[src/rtl/core_obi_arbiter_pkg.sv]
// Shared widths and helpers for the multicore OBI data-port arbiter.
package core_arb_pkg;

    localparam int ADDR_W = 32;
    localparam int DATA_W = 32;
    localparam int BE_W   = 4;
    localparam int WORD_W = ADDR_W - 2;

    typedef logic [WORD_W-1:0] word_addr_t;

    // Index width that never collapses to zero bits, so a single core still has a legal index.
    function automatic int clog2_min1(input int n);
        return (n <= 2) ? 1 : $clog2(n);
    endfunction

endpackage

[src/rtl/core_obi_arbiter_if.sv]
// Bundle of every core-side and memory-side signal the arbiter touches.
interface core_obi_arbiter_if
    import core_arb_pkg::*;
#(
    parameter int NUM_CORES = 2
);
    // req/gnt: a requester holds req and its fields stable until gnt; the transfer happens in
    // the cycle both are high. rvalid is a single-cycle response with no back-pressure.
    logic [NUM_CORES-1:0]             core_req_i;
    logic [NUM_CORES-1:0]             core_gnt_o;
    logic [NUM_CORES-1:0][ADDR_W-1:0] core_addr_i;
    logic [NUM_CORES-1:0][BE_W-1:0]   core_be_i;
    logic [NUM_CORES-1:0]             core_we_i;
    logic [NUM_CORES-1:0][DATA_W-1:0] core_wdata_i;
    logic [NUM_CORES-1:0]             core_lr_sc_i;
    logic [NUM_CORES-1:0]             core_rvalid_o;
    logic [NUM_CORES-1:0][DATA_W-1:0] core_rdata_o;
    logic [NUM_CORES-1:0]             core_err_o;
    logic [NUM_CORES-1:0]             core_exokay_o;

    logic                             mem_req_o;
    logic                             mem_gnt_i;
    logic [ADDR_W-1:0]                mem_addr_o;
    logic [BE_W-1:0]                  mem_be_o;
    logic                             mem_we_o;
    logic [DATA_W-1:0]                mem_wdata_o;
    logic                             mem_rvalid_i;
    logic [DATA_W-1:0]                mem_rdata_i;
    logic                             mem_err_i;

    // The arbiter serves the cores and fronts the memory.
    modport slave (
        input  core_req_i, core_addr_i, core_be_i, core_we_i, core_wdata_i, core_lr_sc_i,
        output core_gnt_o, core_rvalid_o, core_rdata_o, core_err_o, core_exokay_o,
        output mem_req_o, mem_addr_o, mem_be_o, mem_we_o, mem_wdata_o,
        input  mem_gnt_i, mem_rvalid_i, mem_rdata_i, mem_err_i
    );

    // The environment: the cores plus the shared data memory.
    modport master (
        output core_req_i, core_addr_i, core_be_i, core_we_i, core_wdata_i, core_lr_sc_i,
        input  core_gnt_o, core_rvalid_o, core_rdata_o, core_err_o, core_exokay_o,
        input  mem_req_o, mem_addr_o, mem_be_o, mem_we_o, mem_wdata_o,
        output mem_gnt_i, mem_rvalid_i, mem_rdata_i, mem_err_i
    );

endinterface

[src/rtl/core_obi_arbiter_rr_arbiter.sv]
// Combinational round-robin picker: first requester at or after ptr_i, wrapping.
module rr_arbiter
    import core_arb_pkg::*;
#(
    parameter int N  = 2,
    parameter int IW = clog2_min1(N)
) (
    input  logic [N-1:0]  req_i,
    input  logic [IW-1:0] ptr_i,
    output logic [N-1:0]  gnt_o,
    output logic [IW-1:0] idx_o,
    output logic          valid_o
);

    int slot;

    always_comb begin
        gnt_o   = '0;
        idx_o   = '0;
        valid_o = 1'b0;
        slot    = 0;
        for (int i = 0; i < N; i++) begin
            slot = int'(ptr_i) + i;
            if (slot >= N) begin
                slot = slot - N;
            end
            if (!valid_o && req_i[slot]) begin
                valid_o     = 1'b1;
                gnt_o[slot] = 1'b1;
                idx_o       = IW'(slot);
            end
        end
    end

endmodule

[src/rtl/core_obi_arbiter.sv]
// Merges NUM_CORES OBI data ports onto one memory port with round-robin arbitration,
// in-order response routing and per-core LR/SC reservations; failed SCs complete locally.
module core_obi_arbiter
    import core_arb_pkg::*;
#(
    parameter int NUM_CORES       = 2,
    parameter int MAX_OUTSTANDING = 2
) (
    input logic                clk_i,
    input logic                reset_i,
    core_obi_arbiter_if.slave  bus
);

    localparam int ID_W  = clog2_min1(NUM_CORES);
    localparam int PTR_W = clog2_min1(MAX_OUTSTANDING);
    localparam int CNT_W = $clog2(MAX_OUTSTANDING + 1);

    typedef struct packed {
        logic [ID_W-1:0] id;
        logic            is_local;
        logic            exok;
    } arb_entry_t;

    logic [ID_W-1:0]             rr_ptr_q, rr_ptr_d;
    logic [PTR_W-1:0]            wr_ptr_q, wr_ptr_d;
    logic [PTR_W-1:0]            rd_ptr_q, rd_ptr_d;
    logic [CNT_W-1:0]            count_q, count_d;
    arb_entry_t                  fifo_q [MAX_OUTSTANDING];
    arb_entry_t                  fifo_d [MAX_OUTSTANDING];
    logic [NUM_CORES-1:0]        resv_v_q, resv_v_d;
    word_addr_t [NUM_CORES-1:0]  resv_a_q, resv_a_d;

    logic [NUM_CORES-1:0] req_act;
    logic [NUM_CORES-1:0] win_onehot;
    logic [ID_W-1:0]      win_idx;
    logic                 win_valid;

    logic [ADDR_W-1:0]    w_addr;
    logic [BE_W-1:0]      w_be;
    logic [DATA_W-1:0]    w_wdata;
    logic                 w_we;
    logic                 w_lr_sc;
    logic                 w_resv_hit;
    logic                 fail_sc;

    logic                 fifo_empty;
    logic                 fifo_full;
    arb_entry_t           head;
    logic                 head_valid;
    logic                 mem_resp;
    logic                 pop;
    logic                 stall;
    logic                 mem_req;
    logic                 accept;
    arb_entry_t           push_entry;

    logic [NUM_CORES-1:0]             rsp_rvalid;
    logic [NUM_CORES-1:0]             rsp_err;
    logic [NUM_CORES-1:0]             rsp_exokay;
    logic [NUM_CORES-1:0][DATA_W-1:0] rsp_rdata;

    function automatic logic [PTR_W-1:0] ptr_inc(input logic [PTR_W-1:0] p);
        return (p == PTR_W'(MAX_OUTSTANDING - 1)) ? '0 : p + 1'b1;
    endfunction

    // Reset masks requests so nothing is granted or forwarded while the system is held.
    assign req_act = bus.core_req_i & {NUM_CORES{!reset_i}};

    rr_arbiter #(
        .N  (NUM_CORES),
        .IW (ID_W)
    ) u_rr (
        .req_i   (req_act),
        .ptr_i   (rr_ptr_q),
        .gnt_o   (win_onehot),
        .idx_o   (win_idx),
        .valid_o (win_valid)
    );

    assign w_addr  = bus.core_addr_i[win_idx];
    assign w_be    = bus.core_be_i[win_idx];
    assign w_wdata = bus.core_wdata_i[win_idx];
    assign w_we    = bus.core_we_i[win_idx];
    assign w_lr_sc = bus.core_lr_sc_i[win_idx];

    assign w_resv_hit = resv_v_q[win_idx] && (resv_a_q[win_idx] == w_addr[ADDR_W-1:2]);
    assign fail_sc    = win_valid && w_lr_sc && w_we && !w_resv_hit;

    assign fifo_empty = (count_q == '0);
    assign fifo_full  = (count_q == CNT_W'(MAX_OUTSTANDING));
    assign head       = fifo_q[rd_ptr_q];
    assign head_valid = !fifo_empty && !reset_i;
    assign mem_resp   = head_valid && !head.is_local && bus.mem_rvalid_i;
    assign pop        = head_valid && (head.is_local || bus.mem_rvalid_i);

    // A full FIFO still accepts when its head retires in the same cycle.
    assign stall   = fifo_full && !pop;
    assign mem_req = win_valid && !stall && !fail_sc;
    assign accept  = win_valid && !stall && (fail_sc || bus.mem_gnt_i);

    assign push_entry = '{id: win_idx, is_local: fail_sc, exok: w_lr_sc && !fail_sc};

    assign bus.core_gnt_o  = accept ? win_onehot : '0;
    assign bus.mem_req_o   = mem_req;
    assign bus.mem_addr_o  = mem_req ? w_addr  : '0;
    assign bus.mem_be_o    = mem_req ? w_be    : '0;
    assign bus.mem_we_o    = mem_req && w_we;
    assign bus.mem_wdata_o = mem_req ? w_wdata : '0;

    always_comb begin
        rsp_rvalid = '0;
        rsp_err    = '0;
        rsp_exokay = '0;
        rsp_rdata  = '0;
        if (pop) begin
            rsp_rvalid[head.id] = 1'b1;
            rsp_exokay[head.id] = head.exok;
            rsp_err[head.id]    = mem_resp && bus.mem_err_i;
        end
        if (mem_resp) begin
            for (int c = 0; c < NUM_CORES; c++) begin
                rsp_rdata[c] = bus.mem_rdata_i;
            end
        end
    end

    assign bus.core_rvalid_o = rsp_rvalid;
    assign bus.core_err_o    = rsp_err;
    assign bus.core_exokay_o = rsp_exokay;
    assign bus.core_rdata_o  = rsp_rdata;

    always_comb begin
        rr_ptr_d = rr_ptr_q;
        wr_ptr_d = wr_ptr_q;
        rd_ptr_d = rd_ptr_q;
        count_d  = count_q;
        fifo_d   = fifo_q;
        resv_v_d = resv_v_q;
        resv_a_d = resv_a_q;

        if (accept) begin
            rr_ptr_d         = (win_idx == ID_W'(NUM_CORES - 1)) ? '0 : win_idx + 1'b1;
            fifo_d[wr_ptr_q] = push_entry;
            wr_ptr_d         = ptr_inc(wr_ptr_q);

            // A store that reaches memory breaks every other core's reservation on that word.
            if (w_we && !fail_sc) begin
                for (int k = 0; k < NUM_CORES; k++) begin
                    if ((ID_W'(k) != win_idx) && (resv_a_q[k] == w_addr[ADDR_W-1:2])) begin
                        resv_v_d[k] = 1'b0;
                    end
                end
            end
            if (w_lr_sc && w_we) begin
                resv_v_d[win_idx] = 1'b0;
            end
            if (w_lr_sc && !w_we) begin
                resv_v_d[win_idx] = 1'b1;
                resv_a_d[win_idx] = w_addr[ADDR_W-1:2];
            end
        end

        if (pop) begin
            rd_ptr_d = ptr_inc(rd_ptr_q);
        end

        case ({accept, pop})
            2'b10:   count_d = count_q + 1'b1;
            2'b01:   count_d = count_q - 1'b1;
            default: count_d = count_q;
        endcase
    end

    always_ff @(posedge clk_i) begin
        if (reset_i) begin
            rr_ptr_q <= '0;
            wr_ptr_q <= '0;
            rd_ptr_q <= '0;
            count_q  <= '0;
            resv_v_q <= '0;
            resv_a_q <= '0;
            for (int i = 0; i < MAX_OUTSTANDING; i++) begin
                fifo_q[i] <= '0;
            end
        end else begin
            rr_ptr_q <= rr_ptr_d;
            wr_ptr_q <= wr_ptr_d;
            rd_ptr_q <= rd_ptr_d;
            count_q  <= count_d;
            resv_v_q <= resv_v_d;
            resv_a_q <= resv_a_d;
            fifo_q   <= fifo_d;
        end
    end

    // Memory responses are strictly in order and only ever answer forwarded requests.
    assert property (@(posedge clk_i) disable iff (reset_i)
        !(bus.mem_rvalid_i && fifo_empty));
    assert property (@(posedge clk_i) disable iff (reset_i)
        !(bus.mem_rvalid_i && !fifo_empty && head.is_local));

endmodule

[src/flat_wrapper.sv]
// flat-port wrapper written by rule: the top's interface ports become plain ports
module core_obi_arbiter_flat import core_arb_pkg::*;
#(
    parameter int NUM_CORES       = 2,
    parameter int MAX_OUTSTANDING = 2
)
  (clk_i, reset_i, bus_core_req_i, bus_core_addr_i, bus_core_be_i, bus_core_we_i, bus_core_wdata_i, bus_core_lr_sc_i, bus_core_gnt_o, bus_core_rvalid_o, bus_core_rdata_o, bus_core_err_o, bus_core_exokay_o, bus_mem_req_o, bus_mem_addr_o, bus_mem_be_o, bus_mem_we_o, bus_mem_wdata_o, bus_mem_gnt_i, bus_mem_rvalid_i, bus_mem_rdata_i, bus_mem_err_i);
  core_obi_arbiter_if #(.NUM_CORES(NUM_CORES)) bus_i ();
  input logic clk_i;
  input logic reset_i;
  input wire logic [$bits(bus_i.core_req_i)-1:0] bus_core_req_i;
  input wire logic [$bits(bus_i.core_addr_i)-1:0] bus_core_addr_i;
  input wire logic [$bits(bus_i.core_be_i)-1:0] bus_core_be_i;
  input wire logic [$bits(bus_i.core_we_i)-1:0] bus_core_we_i;
  input wire logic [$bits(bus_i.core_wdata_i)-1:0] bus_core_wdata_i;
  input wire logic [$bits(bus_i.core_lr_sc_i)-1:0] bus_core_lr_sc_i;
  output wire logic [$bits(bus_i.core_gnt_o)-1:0] bus_core_gnt_o;
  output wire logic [$bits(bus_i.core_rvalid_o)-1:0] bus_core_rvalid_o;
  output wire logic [$bits(bus_i.core_rdata_o)-1:0] bus_core_rdata_o;
  output wire logic [$bits(bus_i.core_err_o)-1:0] bus_core_err_o;
  output wire logic [$bits(bus_i.core_exokay_o)-1:0] bus_core_exokay_o;
  output wire logic [$bits(bus_i.mem_req_o)-1:0] bus_mem_req_o;
  output wire logic [$bits(bus_i.mem_addr_o)-1:0] bus_mem_addr_o;
  output wire logic [$bits(bus_i.mem_be_o)-1:0] bus_mem_be_o;
  output wire logic [$bits(bus_i.mem_we_o)-1:0] bus_mem_we_o;
  output wire logic [$bits(bus_i.mem_wdata_o)-1:0] bus_mem_wdata_o;
  input wire logic [$bits(bus_i.mem_gnt_i)-1:0] bus_mem_gnt_i;
  input wire logic [$bits(bus_i.mem_rvalid_i)-1:0] bus_mem_rvalid_i;
  input wire logic [$bits(bus_i.mem_rdata_i)-1:0] bus_mem_rdata_i;
  input wire logic [$bits(bus_i.mem_err_i)-1:0] bus_mem_err_i;
  assign bus_i.core_req_i = bus_core_req_i;
  assign bus_i.core_addr_i = bus_core_addr_i;
  assign bus_i.core_be_i = bus_core_be_i;
  assign bus_i.core_we_i = bus_core_we_i;
  assign bus_i.core_wdata_i = bus_core_wdata_i;
  assign bus_i.core_lr_sc_i = bus_core_lr_sc_i;
  assign bus_core_gnt_o = bus_i.core_gnt_o;
  assign bus_core_rvalid_o = bus_i.core_rvalid_o;
  assign bus_core_rdata_o = bus_i.core_rdata_o;
  assign bus_core_err_o = bus_i.core_err_o;
  assign bus_core_exokay_o = bus_i.core_exokay_o;
  assign bus_mem_req_o = bus_i.mem_req_o;
  assign bus_mem_addr_o = bus_i.mem_addr_o;
  assign bus_mem_be_o = bus_i.mem_be_o;
  assign bus_mem_we_o = bus_i.mem_we_o;
  assign bus_mem_wdata_o = bus_i.mem_wdata_o;
  assign bus_i.mem_gnt_i = bus_mem_gnt_i;
  assign bus_i.mem_rvalid_i = bus_mem_rvalid_i;
  assign bus_i.mem_rdata_i = bus_mem_rdata_i;
  assign bus_i.mem_err_i = bus_mem_err_i;
  core_obi_arbiter #(.NUM_CORES(NUM_CORES), .MAX_OUTSTANDING(MAX_OUTSTANDING)) u_core (.clk_i(clk_i), .reset_i(reset_i), .bus(bus_i));
endmodule
[config.mk]
export PLATFORM = ihp-sg13g2
export DESIGN_NAME = core_obi_arbiter_flat
export DESIGN_NICKNAME = d
export VERILOG_FILES = /design/src/rtl/core_obi_arbiter_pkg.sv /design/src/rtl/core_obi_arbiter_if.sv /design/src/rtl/core_obi_arbiter_rr_arbiter.sv /design/src/rtl/core_obi_arbiter.sv /design/src/flat_wrapper.sv
export SDC_FILE = /design/constraint.sdc
export NUM_CORES = 1
export LEC_CHECK = 0
export BUFFER_PORTS_ARGS = -buffer_cell sg13g2_buf_4
export CAP_MARGIN = 20
export CORE_MARGIN = 25
export CORE_UTILIZATION = 40
export DETAILED_ROUTE_END_ITERATION = 16
export PLACE_DENSITY = 0.68
export SLEW_MARGIN = 20
export SYNTH_ARGS = -nofsm -noshare
export SYNTH_HDL_FRONTEND = slang
export SYNTH_SLANG_ARGS = --single-unit
[constraint.sdc]
create_clock -name clk_i -period 4.32 [get_ports clk_i]
set_input_delay 0.432 -clock clk_i [delete_from_list [all_inputs] [get_ports clk_i]]
set_output_delay 0.432 -clock clk_i [all_outputs]
set_load 0.01 [all_outputs]
== Word level (Yosys, flattened, before mapping) ==
Index checks and enable logic that the tools add are counted.

* Output and inout bits: 142
* Word-level logic and storage cells: 154
* Flip-flop bits (word level): 73
* Bits of input ports: 179

* Eq/ne operators: 6
* Reduce and logical (&&, ||, !) cells: 40
* Add/subtract/negate cells: 8
* Bitwise logic cells: 10
* $lt $le $gt $ge: 13
* Muxes and demuxes: 64

{| class="wikitable"
|+ Operators with widths
! operator !! number
|-
| $mux 32 || 8
|-
| $eq 30x30->1 || 3
|-
| $mux 30 || 3
|-
| $ge 32x1->1 const B || 2
|-
| $lt 32x3->1 const B || 2
|-
| $mux 64 || 1
|-
| $bwmux 60 || 1
|-
| $demux 30 s1 || 1
|-
| $logic_and 1x1->1 || 26
|-
| $mux 1 || 25
|-
| $mux 2 || 11
|-
| $mux 3 || 4
|-
| $mux 4 || 3
|-
| $logic_not 1->1 || 9
|-
| $and 2x2->2 || 4
|-
| $bwmux 6 || 1
|-
| $ge 2x2->1 const B || 3
|-
| $demux 1 s1 || 4
|-
| $eq 2x2->1 const B || 2
|-
| $lt 1x2->1 const B || 2
|-
| $not 1->2 || 2
|-
| $or 2x2->2 || 2
|-
| $pmux 2 s2 || 1
|-
| $add 1x1->1 const B || 3
|-
| 16 further kinds || 18
|}

== Logic depth before layout (Yosys ltp) ==
Gate-level depths: netlist of run 1.

* Word-level depth: 24
* Depth in mapped cells: 16
* Mapped depth without buffers: 9

== Cells and area by module ==
A second synthesis of run 1 with hierarchy kept.

* Cells, all modules: 823
* Area total of the unflattened synthesis: 11760.7 um2

{| class="wikitable"
|+ Modules (own cells, without submodules)
! module !! instances !! cells each !! seq. area each (um2) !! area an instance (um2)
|-
| core_obi_arbiter || 1 || 817 || 3576.2 || 11711.7
|-
| rr_arbiter || 1 || 6 || 0.0 || 49.0
|}

== Least setup slack after synthesis of run 1 ==
OpenSTA, ideal clock, no wires.

* Path type: input -> output
* From: input reset_i
* To: output bus_core_gnt_o[0]
* Required time: 3.888 ns
* Setup slack: 1.879 ns
* Stages on the path: 14
* Path buffers: 5
* Data arrival time: 2.009 ns
* Cells stage by stage: buf_8 nand2b_2 buf_8 nor2_1 buf_4 mux2_1 a21o_1 or4_1 o21ai_1 and3_1 buf_8 buf_16 nor2_2 and4_1

* Word-level cells in the longest chain between the ends: 18
* Elaborated cells on any way between the ends: 42
* Those cells by class: eq/ne (1); mux (23); bitwise (2); reduce/logical (16)

{| class="wikitable"
|+ Ends and longest elaborated chain
! element !! line !! RTL
|-
| start, declared || flat_wrapper.sv:10 || <nowiki>input logic reset_i;</nowiki>
|-
| $logic_not 1->1 * || core_obi_arbiter.sv:67, core_obi_arbiter.sv:92 ||
|-
| $and 2x2->2 || core_obi_arbiter.sv:67 || <nowiki>assign req_act = bus.core_req_i & {NUM_CORES{!reset_i}};</nowiki>
|-
| $mux 1 (not written as such) (3 in a row) || core_obi_arbiter_rr_arbiter.sv:27 || <nowiki>if (!valid_o && req_i[slot]) begin</nowiki>
|-
| $mux 1 || core_obi_arbiter_rr_arbiter.sv:27 ||
|-
| $logic_not 1->1 || core_obi_arbiter_rr_arbiter.sv:27 ||
|-
| $logic_and 1x1->1 || core_obi_arbiter_rr_arbiter.sv:27 ||
|-
| $mux 1 || core_obi_arbiter_rr_arbiter.sv:27 ||
|-
| $mux 30 (not written as such) or $mux 32 (tied branches) (2 in a row) || core_obi_arbiter.sv:86, core_obi_arbiter.sv:80 ||
|-
| $eq 30x30->1 || core_obi_arbiter.sv:86 || <nowiki>assign w_resv_hit = resv_v_q[win_idx] && (resv_a_q[win_idx] == w_addr[ADDR_W-1:2]);</nowiki>
|-
| $logic_and 1x1->1 || core_obi_arbiter.sv:86 ||
|-
| $logic_not 1->1 || core_obi_arbiter.sv:87 || <nowiki>assign fail_sc = win_valid && w_lr_sc && w_we && !w_resv_hit;</nowiki>
|-
| $logic_and 1x1->1 || core_obi_arbiter.sv:87 ||
|-
| $logic_or 1x1->1 || core_obi_arbiter.sv:99 || <nowiki>assign accept = win_valid && !stall && (fail_sc || bus.mem_gnt_i);</nowiki>
|-
| $logic_and 1x1->1 || core_obi_arbiter.sv:99 ||
|-
| $mux 2 * || core_obi_arbiter.sv:103 || <nowiki>assign bus.core_gnt_o = accept ? win_onehot : '0;</nowiki>
|-
| end, declared || flat_wrapper.sv:17 || <nowiki>output wire logic [$bits(bus_i.core_gnt_o)-1:0] bus_core_gnt_o;</nowiki>
|}

Mark *: on every way between the ends. The rest lies on a longest branch, timed or not. The select of a mux whose other input is x is not followed.

== Final worst setup path of run 1 ==
* From: input reset_i
* To: output bus_mem_wdata_o[23]

* Word-level cells in the longest chain between the ends: 18
* Elaborated cells on any way between the ends: 41
* Those cells by class: eq/ne (1); mux (23); bitwise (1); reduce/logical (16)

{| class="wikitable"
|+ Ends and longest elaborated chain
! element !! line !! RTL
|-
| $logic_not 1->1 * || core_obi_arbiter.sv:67, core_obi_arbiter.sv:92 ||
|-
| $and 2x2->2 || core_obi_arbiter.sv:67 ||
|-
| $mux 1 (not written as such) (3 in a row) || core_obi_arbiter_rr_arbiter.sv:27 ||
|-
| $mux 1 || core_obi_arbiter_rr_arbiter.sv:27 ||
|-
| $logic_not 1->1 || core_obi_arbiter_rr_arbiter.sv:27 ||
|-
| $logic_and 1x1->1 || core_obi_arbiter_rr_arbiter.sv:27 ||
|-
| $mux 1 || core_obi_arbiter_rr_arbiter.sv:27 ||
|-
| $mux 30 (not written as such) or $mux 32 (tied branches) (2 in a row) || core_obi_arbiter.sv:86, core_obi_arbiter.sv:80 ||
|-
| $eq 30x30->1 || core_obi_arbiter.sv:86 ||
|-
| $logic_and 1x1->1 || core_obi_arbiter.sv:86 ||
|-
| $logic_not 1->1 || core_obi_arbiter.sv:87 ||
|-
| $logic_and 1x1->1 || core_obi_arbiter.sv:87 ||
|-
| $logic_not 1->1 || core_obi_arbiter.sv:98 || <nowiki>assign mem_req = win_valid && !stall && !fail_sc;</nowiki>
|-
| $logic_and 1x1->1 || core_obi_arbiter.sv:98 ||
|-
| $mux 32 * || core_obi_arbiter.sv:108 || <nowiki>assign bus.mem_wdata_o = mem_req ? w_wdata : '0;</nowiki>
|-
| end, declared || flat_wrapper.sv:26 || <nowiki>output wire logic [$bits(bus_i.mem_wdata_o)-1:0] bus_mem_wdata_o;</nowiki>
|}

Marks and branches as above.

==> results.py, run 1 <==
metrics = {
    "outcome": {
        "outcome": "finished with violations",
        "failing_checks": "max-fanout violations",
    },
    "worst_setup_path": {
        "path_class": "in2out",
        "ff2ff_path_depth": 15,
        "reg2reg_from": "u_core.rr_ptr_q$_SDFFE_PP0P_",
        "cp-end-kind": "output pin",
        "critical_path.max_fanout": 8,
        "timing.critical_path.arrival_ps": 3320,
        "required_ps": 3890,
        "timing.critical_path.from": "reset_i",
        "reg2reg_to": "u_core.resv_a_q[42]$_SDFFE_PP0P_",
        "flop_to_flop_setup_slack_ps": 1110,
        "start_kind": "input pin",
        "crit_end": "bus_mem_wdata_o[23]",
    },
    "synth": {
        "syn-instance-count": 981,
        "synthTopCellsByArea": "sg13g2_dfrbpq_1 (27%), sg13g2_nor3_2 (6.3%), sg13g2_a21oi_1 (5.9%), sg13g2_nor2b_1 (5.8%), sg13g2_nand2_1 (5.7%)",
        "synthesis.area_um2": 13200,
        "yosys-top-cells-count": "sg13g2_nand2_1 (104), sg13g2_a21oi_1 (86), sg13g2_nor2b_1 (84)",
        "synth-xor-area-share": 0.0397,
        "synth_largest_type_area_fraction": 0.272,
        "yosys.cell_types.count": 38,
        "syn-mean-instance-area_um2": 13.4,
        "most_common_cell_in_the_synthesized_netlist": "sg13g2_nand2_1",
        "yosys_register_bits": 73,
        "ys_dominant_reg_cell": "sg13g2_dfrbpq_1",
        "synth_largest_area_cell": "sg13g2_dfrbpq_1",
        "synth.yosys.seq_area_share": 0.272,
        "synth.area.mux_share": 0.0276,
        "yosys.area_share.simple": 0.365,
        "synth-compound-area-share": 0.171,
        "ys.warnings.count": 1,
        "synth_comb_area_leader": "simple AND/OR/NAND/NOR gates",
    },
    "clock_network": {
        "post-cts-setup-buffers": 0,
        "cts.hold.buffers_added": 0,
        "cts_inserted_buffers": 17,
        "ctsResizeCount": 0,
        "clock_tree.root_cell": "sg13g2_buf_8",
        "maximum_clock_path_buffer_count": 2,
        "cts_num_sinks": 73,
        "cts.clk_slew.worst_paths_ps": 30,
        "cts_tree": "built",
        "clk_latency_ps": 300,
        "cts_max_level": 4,
    },
    "timing": {
        "fmaxAchievable_mhz": 267,
        "hold_ws_ps": 310,
        "timing_max_transition_violations_final": 0,
        "setup_viol": 0,
        "rsz0062_at_grt": "no",
        "drv_fanout": 1,
        "min_clock_period_post_route_ps": 3750,
        "postLayoutSetupSlackWorst_ps": 572,
        "final-hold-violation-count": 0,
        "fin_setup_tns_ps": 0,
        "period_share": 0.868,
        "timing.max_slew.rel_slack": 0.637,
        "worst_clock_skew_ps": 7.67,
        "timing_worst_slew_pin_value_ps": 910,
    },
    "floorplan": {
        "num_rows": 47,
        "die_ar_um2": 53600,
        "core_area_um2": 32100,
        "die-width_um": 231,
        "tapcell.inserted": 0,
        "io_pins": 321,
        "floorplan.die.height_um": 231,
        "initial_core_util": 0.410,
    },
    "routing": {
        "wl_um": 48800,
        "vias": 8582,
        "remaining_drc_errors": 0,
        "initialDrtViolationCount": 711,
        "route.detailed.wl_per_inst_um": 35.2,
        "final_ant_viol_nets": 0,
        "firstDrtPassIters": 5,
        "detail_route.vias_per_cell": 6.20,
    },
    "finish": {
        "area.growth.synth_to_final_pct": 40.2,
        "seqCellArea_um2": 3580,
        "n_antenna_cell": 0,
        "num-fill-cells": 1851,
        "fin_nets": 1559,
        "drive_gt1_frac": 0.320,
        "multi_input_area_um2": 7940,
    },
    "grt": {
        "first_global_vias": 8545,
        "grt.overflow.total": 0,
        "number_of_antenna_violations_at_the_first_check_in_global_routing": 0,
        "grt_start_max_net_pins": 17,
        "grt_first_pass_wirelength_um": 69900,
        "overall_routing_resource_usage": 0.118,
    },
    "pwr": {
        "leakagePower_nw": 982,
        "total_power_of_the_final_layout_mw": 2.24,
        "max-vdd-ir-drop_mv": 2.54,
        "power-per-cell-area_nw_per_um2": 121,
    },
    "place": {
        "finalWeightedCongestion": 0.705,
        "detailed_place_hpwl_um": 42700,
        "placement.io_buffers": 320,
        "dpl_worst_slack_ps": 699,
    },
    "job": {
        "cap_viol_max_count": 0,
    },
    "worst_hold_path": {
        "hold_class": "reg2reg",
    },
}
==> worst min path at each step <==
| stage | startpoint | end | slack (ps) | cells past startpoint |
|---|---|---|---|---|
| after detailed placement | u_core.resv_v_q[0]$_SDFFE_PP0P_ | u_core.resv_v_q[0]$_SDFFE_PP0P_ | 300 | 2 |
| after global placement | u_core.resv_a_q[12]$_SDFFE_PP0P_ | u_core.resv_a_q[12]$_SDFFE_PP0P_ | 300 | 2 |
| after floorplan | u_core.resv_a_q[12]$_SDFFE_PP0P_ | u_core.resv_a_q[12]$_SDFFE_PP0P_ | 280 | 2 |
| after global routing | u_core.resv_a_q[12]$_SDFFE_PP0P_ | u_core.resv_a_q[12]$_SDFFE_PP0P_ | 330 | 2 |
| final | u_core.resv_a_q[12]$_SDFFE_PP0P_ | u_core.resv_a_q[12]$_SDFFE_PP0P_ | 310 | 2 |
| after CTS | u_core.resv_a_q[12]$_SDFFE_PP0P_ | u_core.resv_a_q[12]$_SDFFE_PP0P_ | 310 | 2 |
==> cells in the final DEF (no fill, tap or decap), types with 6 or more instances in the layout <==
cell / netlist / layout
sg13g2_a21oi_1: 86 / 86
sg13g2_a21oi_2: 41 / 41
sg13g2_a221oi_1: 25 / 25
sg13g2_a22oi_1: 13 / 13
sg13g2_and2_1: 39 / 39
sg13g2_and3_1: 6 / 6
sg13g2_buf_1: 73 / 98
sg13g2_buf_16: 7 / 16
sg13g2_buf_4: 8 / 320
sg13g2_dfrbpq_1: 73 / 73
sg13g2_inv_1: 47 / 54
sg13g2_mux2_1: 20 / 20
sg13g2_nand2_1: 104 / 104
sg13g2_nand2b_1: 23 / 23
sg13g2_nand3_1: 27 / 27
sg13g2_nand4_1: 16 / 16
sg13g2_nor2_1: 16 / 16
sg13g2_nor2b_1: 84 / 84
sg13g2_nor3_1: 75 / 75
sg13g2_nor3_2: 51 / 51
sg13g2_nor4_1: 21 / 21
sg13g2_o21ai_1: 34 / 34
sg13g2_or4_1: 6 / 6
sg13g2_tiehi: 1 / 73
sg13g2_xnor2_1: 10 / 10
sg13g2_xor2_1: 26 / 26
==> flip-flops by register name, indices dropped and copies added, names as in the netlist <==
| signal | flops |
|---|---|
| u_core.resv_a_q | 60 |
| u_core.resv_v_q | 2 |
| u_core.rr_ptr_q | 1 |
| u_core.rd_ptr_q | 1 |
| u_core.count_q | 2 |
| u_core.fifo_q | 6 |
| u_core.wr_ptr_q | 1 |
==> critical path, cell delays in order <==
cell	delay [ps]
sg13g2_buf_4	60
sg13g2_buf_1	130
sg13g2_nand2b_2	180
sg13g2_nor2_1	350
sg13g2_buf_1	220
sg13g2_a22oi_1	120
sg13g2_nor4_1	190
sg13g2_nand4_1	300
sg13g2_o21ai_1	280
sg13g2_nand3_1	300
sg13g2_buf_1	190
sg13g2_buf_1	150
sg13g2_buf_1	170
sg13g2_a21oi_1	110
sg13g2_buf_4	120
==> report_power, final <==
group / total, mW / switching (mW) / internal, mW
clock: 0.810 / 0.251 / 0.559
combinational: 0.472 / 0.249 / 0.223
sequential: 0.956 / 0.0153 / 0.941
total: 2.24 / 0.515 / 1.72
==> cell families after synthesis <==
logic type / count (synthesis)
compound gates: 204
xor+xnor: 36
simple gates: 487
other cells: 1
flops: 73
mux: 20
buf+inv: 160
==> area by class of cell <==
| class | instances | area share |
|---|---|---|
| clock inverter | 7 | 0.00206 |
| tie | 73 | 0.0287 |
| timing repair buffer | 421 | 0.291 |
| sequential | 73 | 0.194 |
| inverter | 47 | 0.0139 |
| multi-input combinational | 747 | 0.430 |
| clock buffer | 17 | 0.0406 |
==> layer usage <==
metal,vias to the layer above,wire length (um),global-route usage
Metal5,-,56,0
Metal4,10,2570,0.00345
Metal3,365,25700,0.219
Metal2,4053,20500,0.251
Metal1,4154,-,-
==> metrics by stage <==
| step | utilization | cell area [um^2] | instances |
|---|---|---|---|
| 2_1_floorplan | - | 13700 | 1053 |
| 3_3_place_gp | 0.550 | 17700 | 1361 |
| 3_5_place_dp | 0.550 | 17700 | 1361 |
| 4_1_cts | 0.575 | 18500 | 1385 |
| 5_1_grt | 0.575 | 18500 | 1385 |
| 6_report | 0.575 | 18500 | 1385 |
(Power assumes the default switching activity.)
==> run 2: changes to the inputs <==
--- a/config.mk
+++ b/config.mk
@@ -10,8 +10,9 @@
 export CORE_MARGIN = 25
 export CORE_UTILIZATION = 40
 export DETAILED_ROUTE_END_ITERATION = 16
-export PLACE_DENSITY = 0.68
+export PLACE_DENSITY = 0.7
 export SLEW_MARGIN = 20
 export SYNTH_ARGS = -nofsm -noshare
 export SYNTH_HDL_FRONTEND = slang
+export SYNTH_HIERARCHICAL = 1
 export SYNTH_SLANG_ARGS = --single-unit
==> run 2 against run 1 <==
  * The flow still finishes with violations (max-fanout violations)
  * Synthesized cell count is 16% lower
  * Register-to-register slack gained 400 ps
  * First-iteration DRC count down 57%
  * Synthesized area shrank 11%
  * Wire length down 26%
  * Clock-buffer cell count unchanged
  * Sequential share of layout area grew 1.4 points
  * Largest cell class unchanged
  * Global-route usage fell by 2.0 points
==> results.py, run 2 <==
metrics = {
    "timing": {
        "postLayoutSetupSlackWorst_ps": 711,
        "fmaxAchievable_mhz": 277,
        "drv_fanout": 1,
        "min_clock_period_post_route_ps": 3610,
        "worst_clock_skew_ps": 5.36,
        "fin_setup_tns_ps": 0,
        "timing.max_slew.rel_slack": 0.841,
        "final-hold-violation-count": 0,
        "timing_max_transition_violations_final": 0,
        "rsz0062_at_grt": "no",
        "timing_worst_slew_pin_value_ps": 397,
        "period_share": 0.835,
        "setup_viol": 0,
    },
    "floorplan": {
        "initial_core_util": 0.414,
        "die-width_um": 221,
        "io_pins": 321,
        "core_area_um2": 28400,
        "tapcell.inserted": 0,
        "die_ar_um2": 49000,
        "floorplan.die.height_um": 221,
        "num_rows": 44,
    },
    "finish": {
        "largest_register_ffs": 60,
        "final_cell_mix": "sg13g2_buf_4 (320), sg13g2_nor2_1 (110), sg13g2_and2_1 (107)",
        "fin_nets": 1397,
        "layout_commonest_cell": "sg13g2_buf_4",
        "n_antenna_cell": 0,
        "top_register": "u_core/resv_a_q",
        "num-fill-cells": 1526,
        "top_regs": "u_core/resv_a_q (60), u_core/fifo_q (6)",
        "drive_gt1_frac": 0.295,
        "multi_input_area_um2": 7050,
        "seqCellArea_um2": 3580,
        "area.growth.synth_to_final_pct": 46.4,
    },
    "worst_setup_path": {
        "flop_to_flop_setup_slack_ps": 1510,
        "crit_buf_inv": 6,
        "timing.critical_path.arrival_ps": 3180,
        "ff2ff_path_depth": 14,
        "critical_path.max_fanout": 8,
        "critical_path.cell_chain": "buf_4 -> nor2b_1 -> nand2b_1 -> and2_1 -> buf_1 -> buf_1 -> nor4_1 -> nand4_1 -> a221oi_1 -> nand2_1 -> o21ai_1 -> nand2b_2 -> buf_1 -> buf_1 -> nor2_1 -> buf_4",
        "cpMaxStageDelayCell": "sg13g2_a221oi_1",
        "cp-end-kind": "output pin",
        "reg2reg_from": "u_core/rr_ptr_q$_SDFFE_PP0P_",
        "required_ps": 3890,
        "path_class": "in2out",
        "crit_top_cell": "sg13g2_buf_1",
        "worst_path_largest_cell_delay_ps": 310,
        "start_kind": "input pin",
        "timing.critical_path.from": "bus_core_req_i[0]",
        "critical_path_depth": 16,
        "crit_family": "simple AND/OR/NAND/NOR gates",
    },
    "place": {
        "placement.io_buffers": 320,
        "detailed_place_hpwl_um": 32000,
        "dpl_worst_slack_ps": 681,
        "finalWeightedCongestion": 0.674,
    },
    "grt": {
        "globalRoutemetal3Util": 0.164,
        "global_route.peak_usage_layer": "Metal2",
        "first_global_vias": 6929,
        "grt_start_max_net_pins": 17,
        "overall_routing_resource_usage": 0.0980,
        "grt.overflow.total": 0,
        "grt_first_pass_wirelength_um": 52600,
        "number_of_antenna_violations_at_the_first_check_in_global_routing": 0,
        "use_metal2": 0.234,
        "metal4_usage": 0.00135,
    },
    "pwr": {
        "power-per-cell-area_nw_per_um2": 127,
        "leakagePower_nw": 843,
        "max-vdd-ir-drop_mv": 1.72,
    },
    "synth": {
        "synthTopCellsByArea": "sg13g2_dfrbpq_1 (30%), sg13g2_mux2_1 (13%), sg13g2_and2_1 (8.3%), sg13g2_xnor2_1 (7.9%), sg13g2_nor2_1 (6.8%)",
        "yosys.cell_types.count": 39,
        "synth_largest_type_area_fraction": 0.304,
        "ys_dominant_reg_cell": "sg13g2_dfrbpq_1",
        "ys.warnings.count": 5,
        "most_common_cell_in_the_synthesized_netlist": "sg13g2_nor2_1",
        "synthesis.area_um2": 11800,
        "synth.yosys.seq_area_share": 0.304,
        "syn-mean-instance-area_um2": 14.3,
        "syn-instance-count": 823,
        "synth_largest_area_cell": "sg13g2_dfrbpq_1",
        "yosys_register_bits": 73,
        "yosys-top-cells-count": "sg13g2_nor2_1 (110), sg13g2_and2_1 (107), sg13g2_mux2_1 (83)",
    },
    "clock_network": {
        "cts_max_level": 4,
        "cts_tree": "built",
        "cts.hold.buffers_added": 0,
        "cts_inserted_buffers": 17,
        "cts.clk_slew.worst_paths_ps": 30,
        "post-cts-setup-buffers": 0,
        "clk_latency_ps": 300,
        "maximum_clock_path_buffer_count": 2,
        "clock_tree.root_cell": "sg13g2_buf_8",
        "ctsResizeCount": 0,
        "cts_num_sinks": 73,
    },
    "routing": {
        "wl_um": 36400,
        "route.detailed.wl_per_inst_um": 29.7,
        "firstDrtPassIters": 4,
        "remaining_drc_errors": 0,
        "detail_route.vias_per_cell": 5.28,
        "final_ant_viol_nets": 0,
        "initialDrtViolationCount": 303,
        "vias": 6460,
    },
    "outcome": {
        "failing_checks": "max-fanout violations",
        "outcome": "finished with violations",
    },
    "worst_hold_path": {
        "hold_class": "reg2reg",
        "worst_hold_startpoint": "u_core/rr_ptr_q$_SDFFE_PP0P_",
        "hold_depth": 2,
    },
    "job": {
        "cap_viol_max_count": 0,
    },
}
[run 2: routing by layer]
layer	share of wire	routed length (um)
Metal3	0.47	17200
Metal4	0.014	495
Metal2	0.51	18700
Metal5	0	0
[run 2: worst min-delay path: cells and delay by family (launching register included)]
kind	cells	cell delay, ps
AOI/OAI and AO/OA	1	50
DFF	1	190
and+or+nand+nor	1	40
[run 2: final timing paths]
kind / end
worst max-delay path: bus_mem_addr_o[16]
worst min-delay path: u_core/rr_ptr_q$_SDFFE_PP0P_
worst max register to register: u_core/resv_a_q[36]$_SDFFE_PP0P_
worst min register to register: u_core/rr_ptr_q$_SDFFE_PP0P_
[run 2: stage by stage]
stage / power (mW) / instance area (um^2) / instances / utilization / hold slack, ps
6_report: 2.19 / 17200 / 1223 / 0.606 / 316
2_1_floorplan: 1.18 / 12300 / 895 / - / 286
3_5_place_dp: 1.41 / 16400 / 1199 / 0.578 / 313
5_1_grt: 2.27 / 17200 / 1223 / 0.606 / 358
3_3_place_gp: 1.40 / 16400 / 1199 / 0.578 / 312
4_1_cts: 2.21 / 17200 / 1223 / 0.606 / 323
[run 2: cells by family after synthesis]
logic type | Yosys count | share of synthesized area
simple gates | 374 | 0.280
buf+inv | 107 | 0.0963
compound gates | 97 | 0.0802
mux | 87 | 0.135
xor+xnor | 84 | 0.104
flops | 73 | 0.304
other cells | 1 | 0.000617
[run 2: final cells by class]
| cell class | count | share of cell area |
|---|---|---|
| Clock buffer | 17 | 0.0435 |
| Clock inverter | 7 | 0.00221 |
| Multi-Input combinational cell | 642 | 0.409 |
| Tie cell | 73 | 0.0308 |
| Timing Repair Buffer | 391 | 0.300 |
| Sequential cell | 73 | 0.208 |
| Inverter | 20 | 0.00654 |
[run 2: power by group]
part / total (mW) / switching (mW) / internal, mW
clock network: 0.796 / 0.236 / 0.558
registers: 0.946 / 0.00982 / 0.937
logic: 0.452 / 0.208 / 0.243
==> run 3: changes to the inputs <==
==> constraint.sdc (replaced) <==
create_clock -name clk_i -period 3.7 [get_ports clk_i]
set_input_delay 0.37 -clock clk_i [delete_from_list [all_inputs] [get_ports clk_i]]
set_output_delay 0.37 -clock clk_i [all_outputs]
set_load 0.01 [all_outputs]
==> run 3 against run 2 <==
  * The flow still finishes with violations (max-fanout violations)
  * Setup slack lost 170 ps
  * Design area about the same
  * Clock power increased by 17%
  * Die area unchanged
  * First-iteration DRC count rose by 11%
  * Largest power group unchanged
  * Via count grew 0.36%
  * Sequential share of layout area about the same
  * Critical path type unchanged
  * Sequential cell count unchanged
  * Combinational power up 17%
  * Critical path depth unchanged
  * Final cell count decreased by 0.16%
==> results.py, run 3 (same netlist as run 2, synthesis figures left out) <==
metrics = {
    "finish": {
        "top_register": "u_core/resv_a_q",
        "drive_gt1_frac": 0.298,
        "area.growth.synth_to_final_pct": 46.3,
        "n_antenna_cell": 0,
        "layout_commonest_cell": "sg13g2_buf_4",
        "largest_register_ffs": 60,
        "top_regs": "u_core/resv_a_q (60), u_core/fifo_q (6)",
        "final_cell_mix": "sg13g2_buf_4 (320), sg13g2_nor2_1 (110), sg13g2_and2_1 (107)",
        "fin_nets": 1395,
    },
    "worst_setup_path": {
        "critical_path.max_fanout": 8,
        "cpMaxStageDelayCell": "sg13g2_nand4_1",
        "start_kind": "input pin",
        "reg2reg_from": "u_core/rr_ptr_q$_SDFFE_PP0P_",
        "worst_path_largest_cell_delay_ps": 250,
        "reg2reg_to": "u_core/resv_a_q[11]$_SDFFE_PP0P_",
        "ff2ff_path_depth": 14,
        "flop_to_flop_setup_slack_ps": 850,
        "critical_path.cell_chain": "buf_4 -> nor2b_1 -> and2_1 -> buf_1 -> buf_1 -> mux2_1 -> xnor2_1 -> nand4_1 -> nor4_2 -> a21oi_1 -> o21ai_1 -> nand2b_2 -> buf_1 -> buf_1 -> nor2_1 -> buf_4",
        "timing.critical_path.arrival_ps": 2790,
        "crit_top_cell": "sg13g2_buf_1",
        "path_class": "in2out",
        "required_ps": 3330,
        "cp-end-kind": "output pin",
    },
    "pwr": {
        "p_comb_frac": 0.206,
        "total_power_of_the_final_layout_mw": 2.56,
        "intPower_mw": 2.03,
        "power.share.sequential": 0.431,
        "max-vdd-ir-drop_mv": 1.88,
        "switching_portion_of_total_power": 0.208,
        "leakagePower_nw": 841,
        "power_switching_uw": 534,
        "power-per-cell-area_nw_per_um2": 149,
        "share_clk_of_total_power": 0.363,
    },
    "clock_network": {
        "clock_tree.root_cell": "sg13g2_buf_8",
        "ctsResizeCount": 0,
        "cts_num_sinks": 73,
        "cts_tree": "built",
        "maximum_clock_path_buffer_count": 2,
        "cts_max_level": 4,
        "cts.clk_slew.worst_paths_ps": 30,
        "cts.hold.buffers_added": 0,
        "cts_inserted_buffers": 17,
        "clk_latency_ps": 290,
        "post-cts-setup-buffers": 0,
    },
    "timing": {
        "timing_max_transition_violations_final": 0,
        "rsz0062_at_grt": "no",
        "fmaxAchievable_mhz": 316,
        "final-hold-violation-count": 0,
        "min_clock_period_post_route_ps": 3160,
        "period_share": 0.854,
        "timing.max_slew.rel_slack": 0.813,
        "timing_worst_slew_pin_value_ps": 470,
        "fin_setup_tns_ps": 0,
        "drv_fanout": 1,
        "postLayoutSetupSlackWorst_ps": 539,
        "worst_clock_skew_ps": 8.29,
        "setup_viol": 0,
    },
    "floorplan": {
        "die-width_um": 221,
        "core_area_um2": 28400,
        "floorplan.die.height_um": 221,
        "io_pins": 321,
        "initial_core_util": 0.414,
        "die_ar_um2": 49000,
        "tapcell.inserted": 0,
        "num_rows": 44,
    },
    "grt": {
        "overall_routing_resource_usage": 0.0977,
        "grt.overflow.total": 0,
        "grt_start_max_net_pins": 17,
        "grt_first_pass_wirelength_um": 52600,
        "number_of_antenna_violations_at_the_first_check_in_global_routing": 0,
        "first_global_vias": 6806,
    },
    "routing": {
        "vias": 6483,
        "remaining_drc_errors": 0,
        "wl_um": 36800,
        "route.detailed.wl_per_inst_um": 30.1,
        "metal4RoutedLength_um": 667,
        "routed_length_on_metal2_um": 18900,
        "metal3WireLength_um": 17200,
        "final_ant_viol_nets": 0,
        "initialDrtViolationCount": 335,
        "detail_route.vias_per_cell": 5.31,
        "firstDrtPassIters": 4,
    },
    "worst_hold_path": {
        "hold_depth": 2,
        "worst_hold_startpoint": "u_core/rr_ptr_q$_SDFFE_PP0P_",
        "hold_class": "reg2reg",
        "hold_path_end": "u_core/rr_ptr_q$_SDFFE_PP0P_",
    },
    "place": {
        "finalWeightedCongestion": 0.677,
        "detailed_place_hpwl_um": 32400,
        "dpl_worst_slack_ps": 565,
        "placement.io_buffers": 320,
    },
    "job": {
        "cap_viol_max_count": 0,
    },
    "outcome": {
        "outcome": "finished with violations",
        "failing_checks": "max-fanout violations",
    },
}
## run 3: worst max-delay path by stage
stage                                 startpoint                                to  slack [ps]  cells past startpoint
global placement               bus_core_req_i[1]  u_core/resv_a_q[11]$_SDFFE_PP0P_         570                     15
global route        u_core/rr_ptr_q$_SDFFE_PP0P_                 bus_mem_addr_o[7]         310                     15
detailed placement             bus_core_req_i[1]               bus_mem_wdata_o[14]         570                     16
finish                         bus_core_req_i[1]                bus_mem_addr_o[11]         540                     16
CTS                 u_core/rr_ptr_q$_SDFFE_PP0P_                bus_mem_addr_o[11]         550                     15
floorplan                                reset_i                bus_mem_addr_o[13]         960                     20
## run 3: power by group through the flow
stage | Combinational [mW] | Sequential, mW | Clock [mW]
2_1_floorplan | 0.271 | 1.11 | 0
3_5_place_dp | 0.528 | 1.11 | 0
6_report | 0.528 | 1.10 | 0.931
4_1_cts | 0.531 | 1.11 | 0.944
5_1_grt | 0.572 | 1.11 | 0.976
3_3_place_gp | 0.525 | 1.11 | 0
## run 3: metrics by stage
step / utilization / instances / area, um^2 / hold WS (ps)
after floorplan: - / 895 / 12300 / 286
after global placement: 0.578 / 1197 / 16400 / 315
after detailed placement: 0.578 / 1197 / 16400 / 317
after CTS: 0.605 / 1221 / 17200 / 325
after global routing: 0.605 / 1221 / 17200 / 358
final: 0.605 / 1221 / 17200 / 328
## run 3: final cells by class
class                      count  area, um^2
inverter                      20         112
tie                           73         530
multi-input combinational    642        7050
clock buffer                  17         749
clock inverter                 7        38.1
fill                        1553       11200
timing repair buffer         389        5150
sequential                    73        3580
## run 3: critical path: cells and delay by family
kind	cells	cell delay, ps
simple gates	6	980
buf+inv	6	880
compound gates	2	210
xor+xnor	1	90
mux	1	240
## run 3: layer usage
layer,part of all wire,vias to the layer above,track usage
Metal1,-,3449,-
Metal2,0.51,2935,0.238
Metal3,0.47,99,0.161
Metal4,0.018,0,0
Metal5,0,-,0
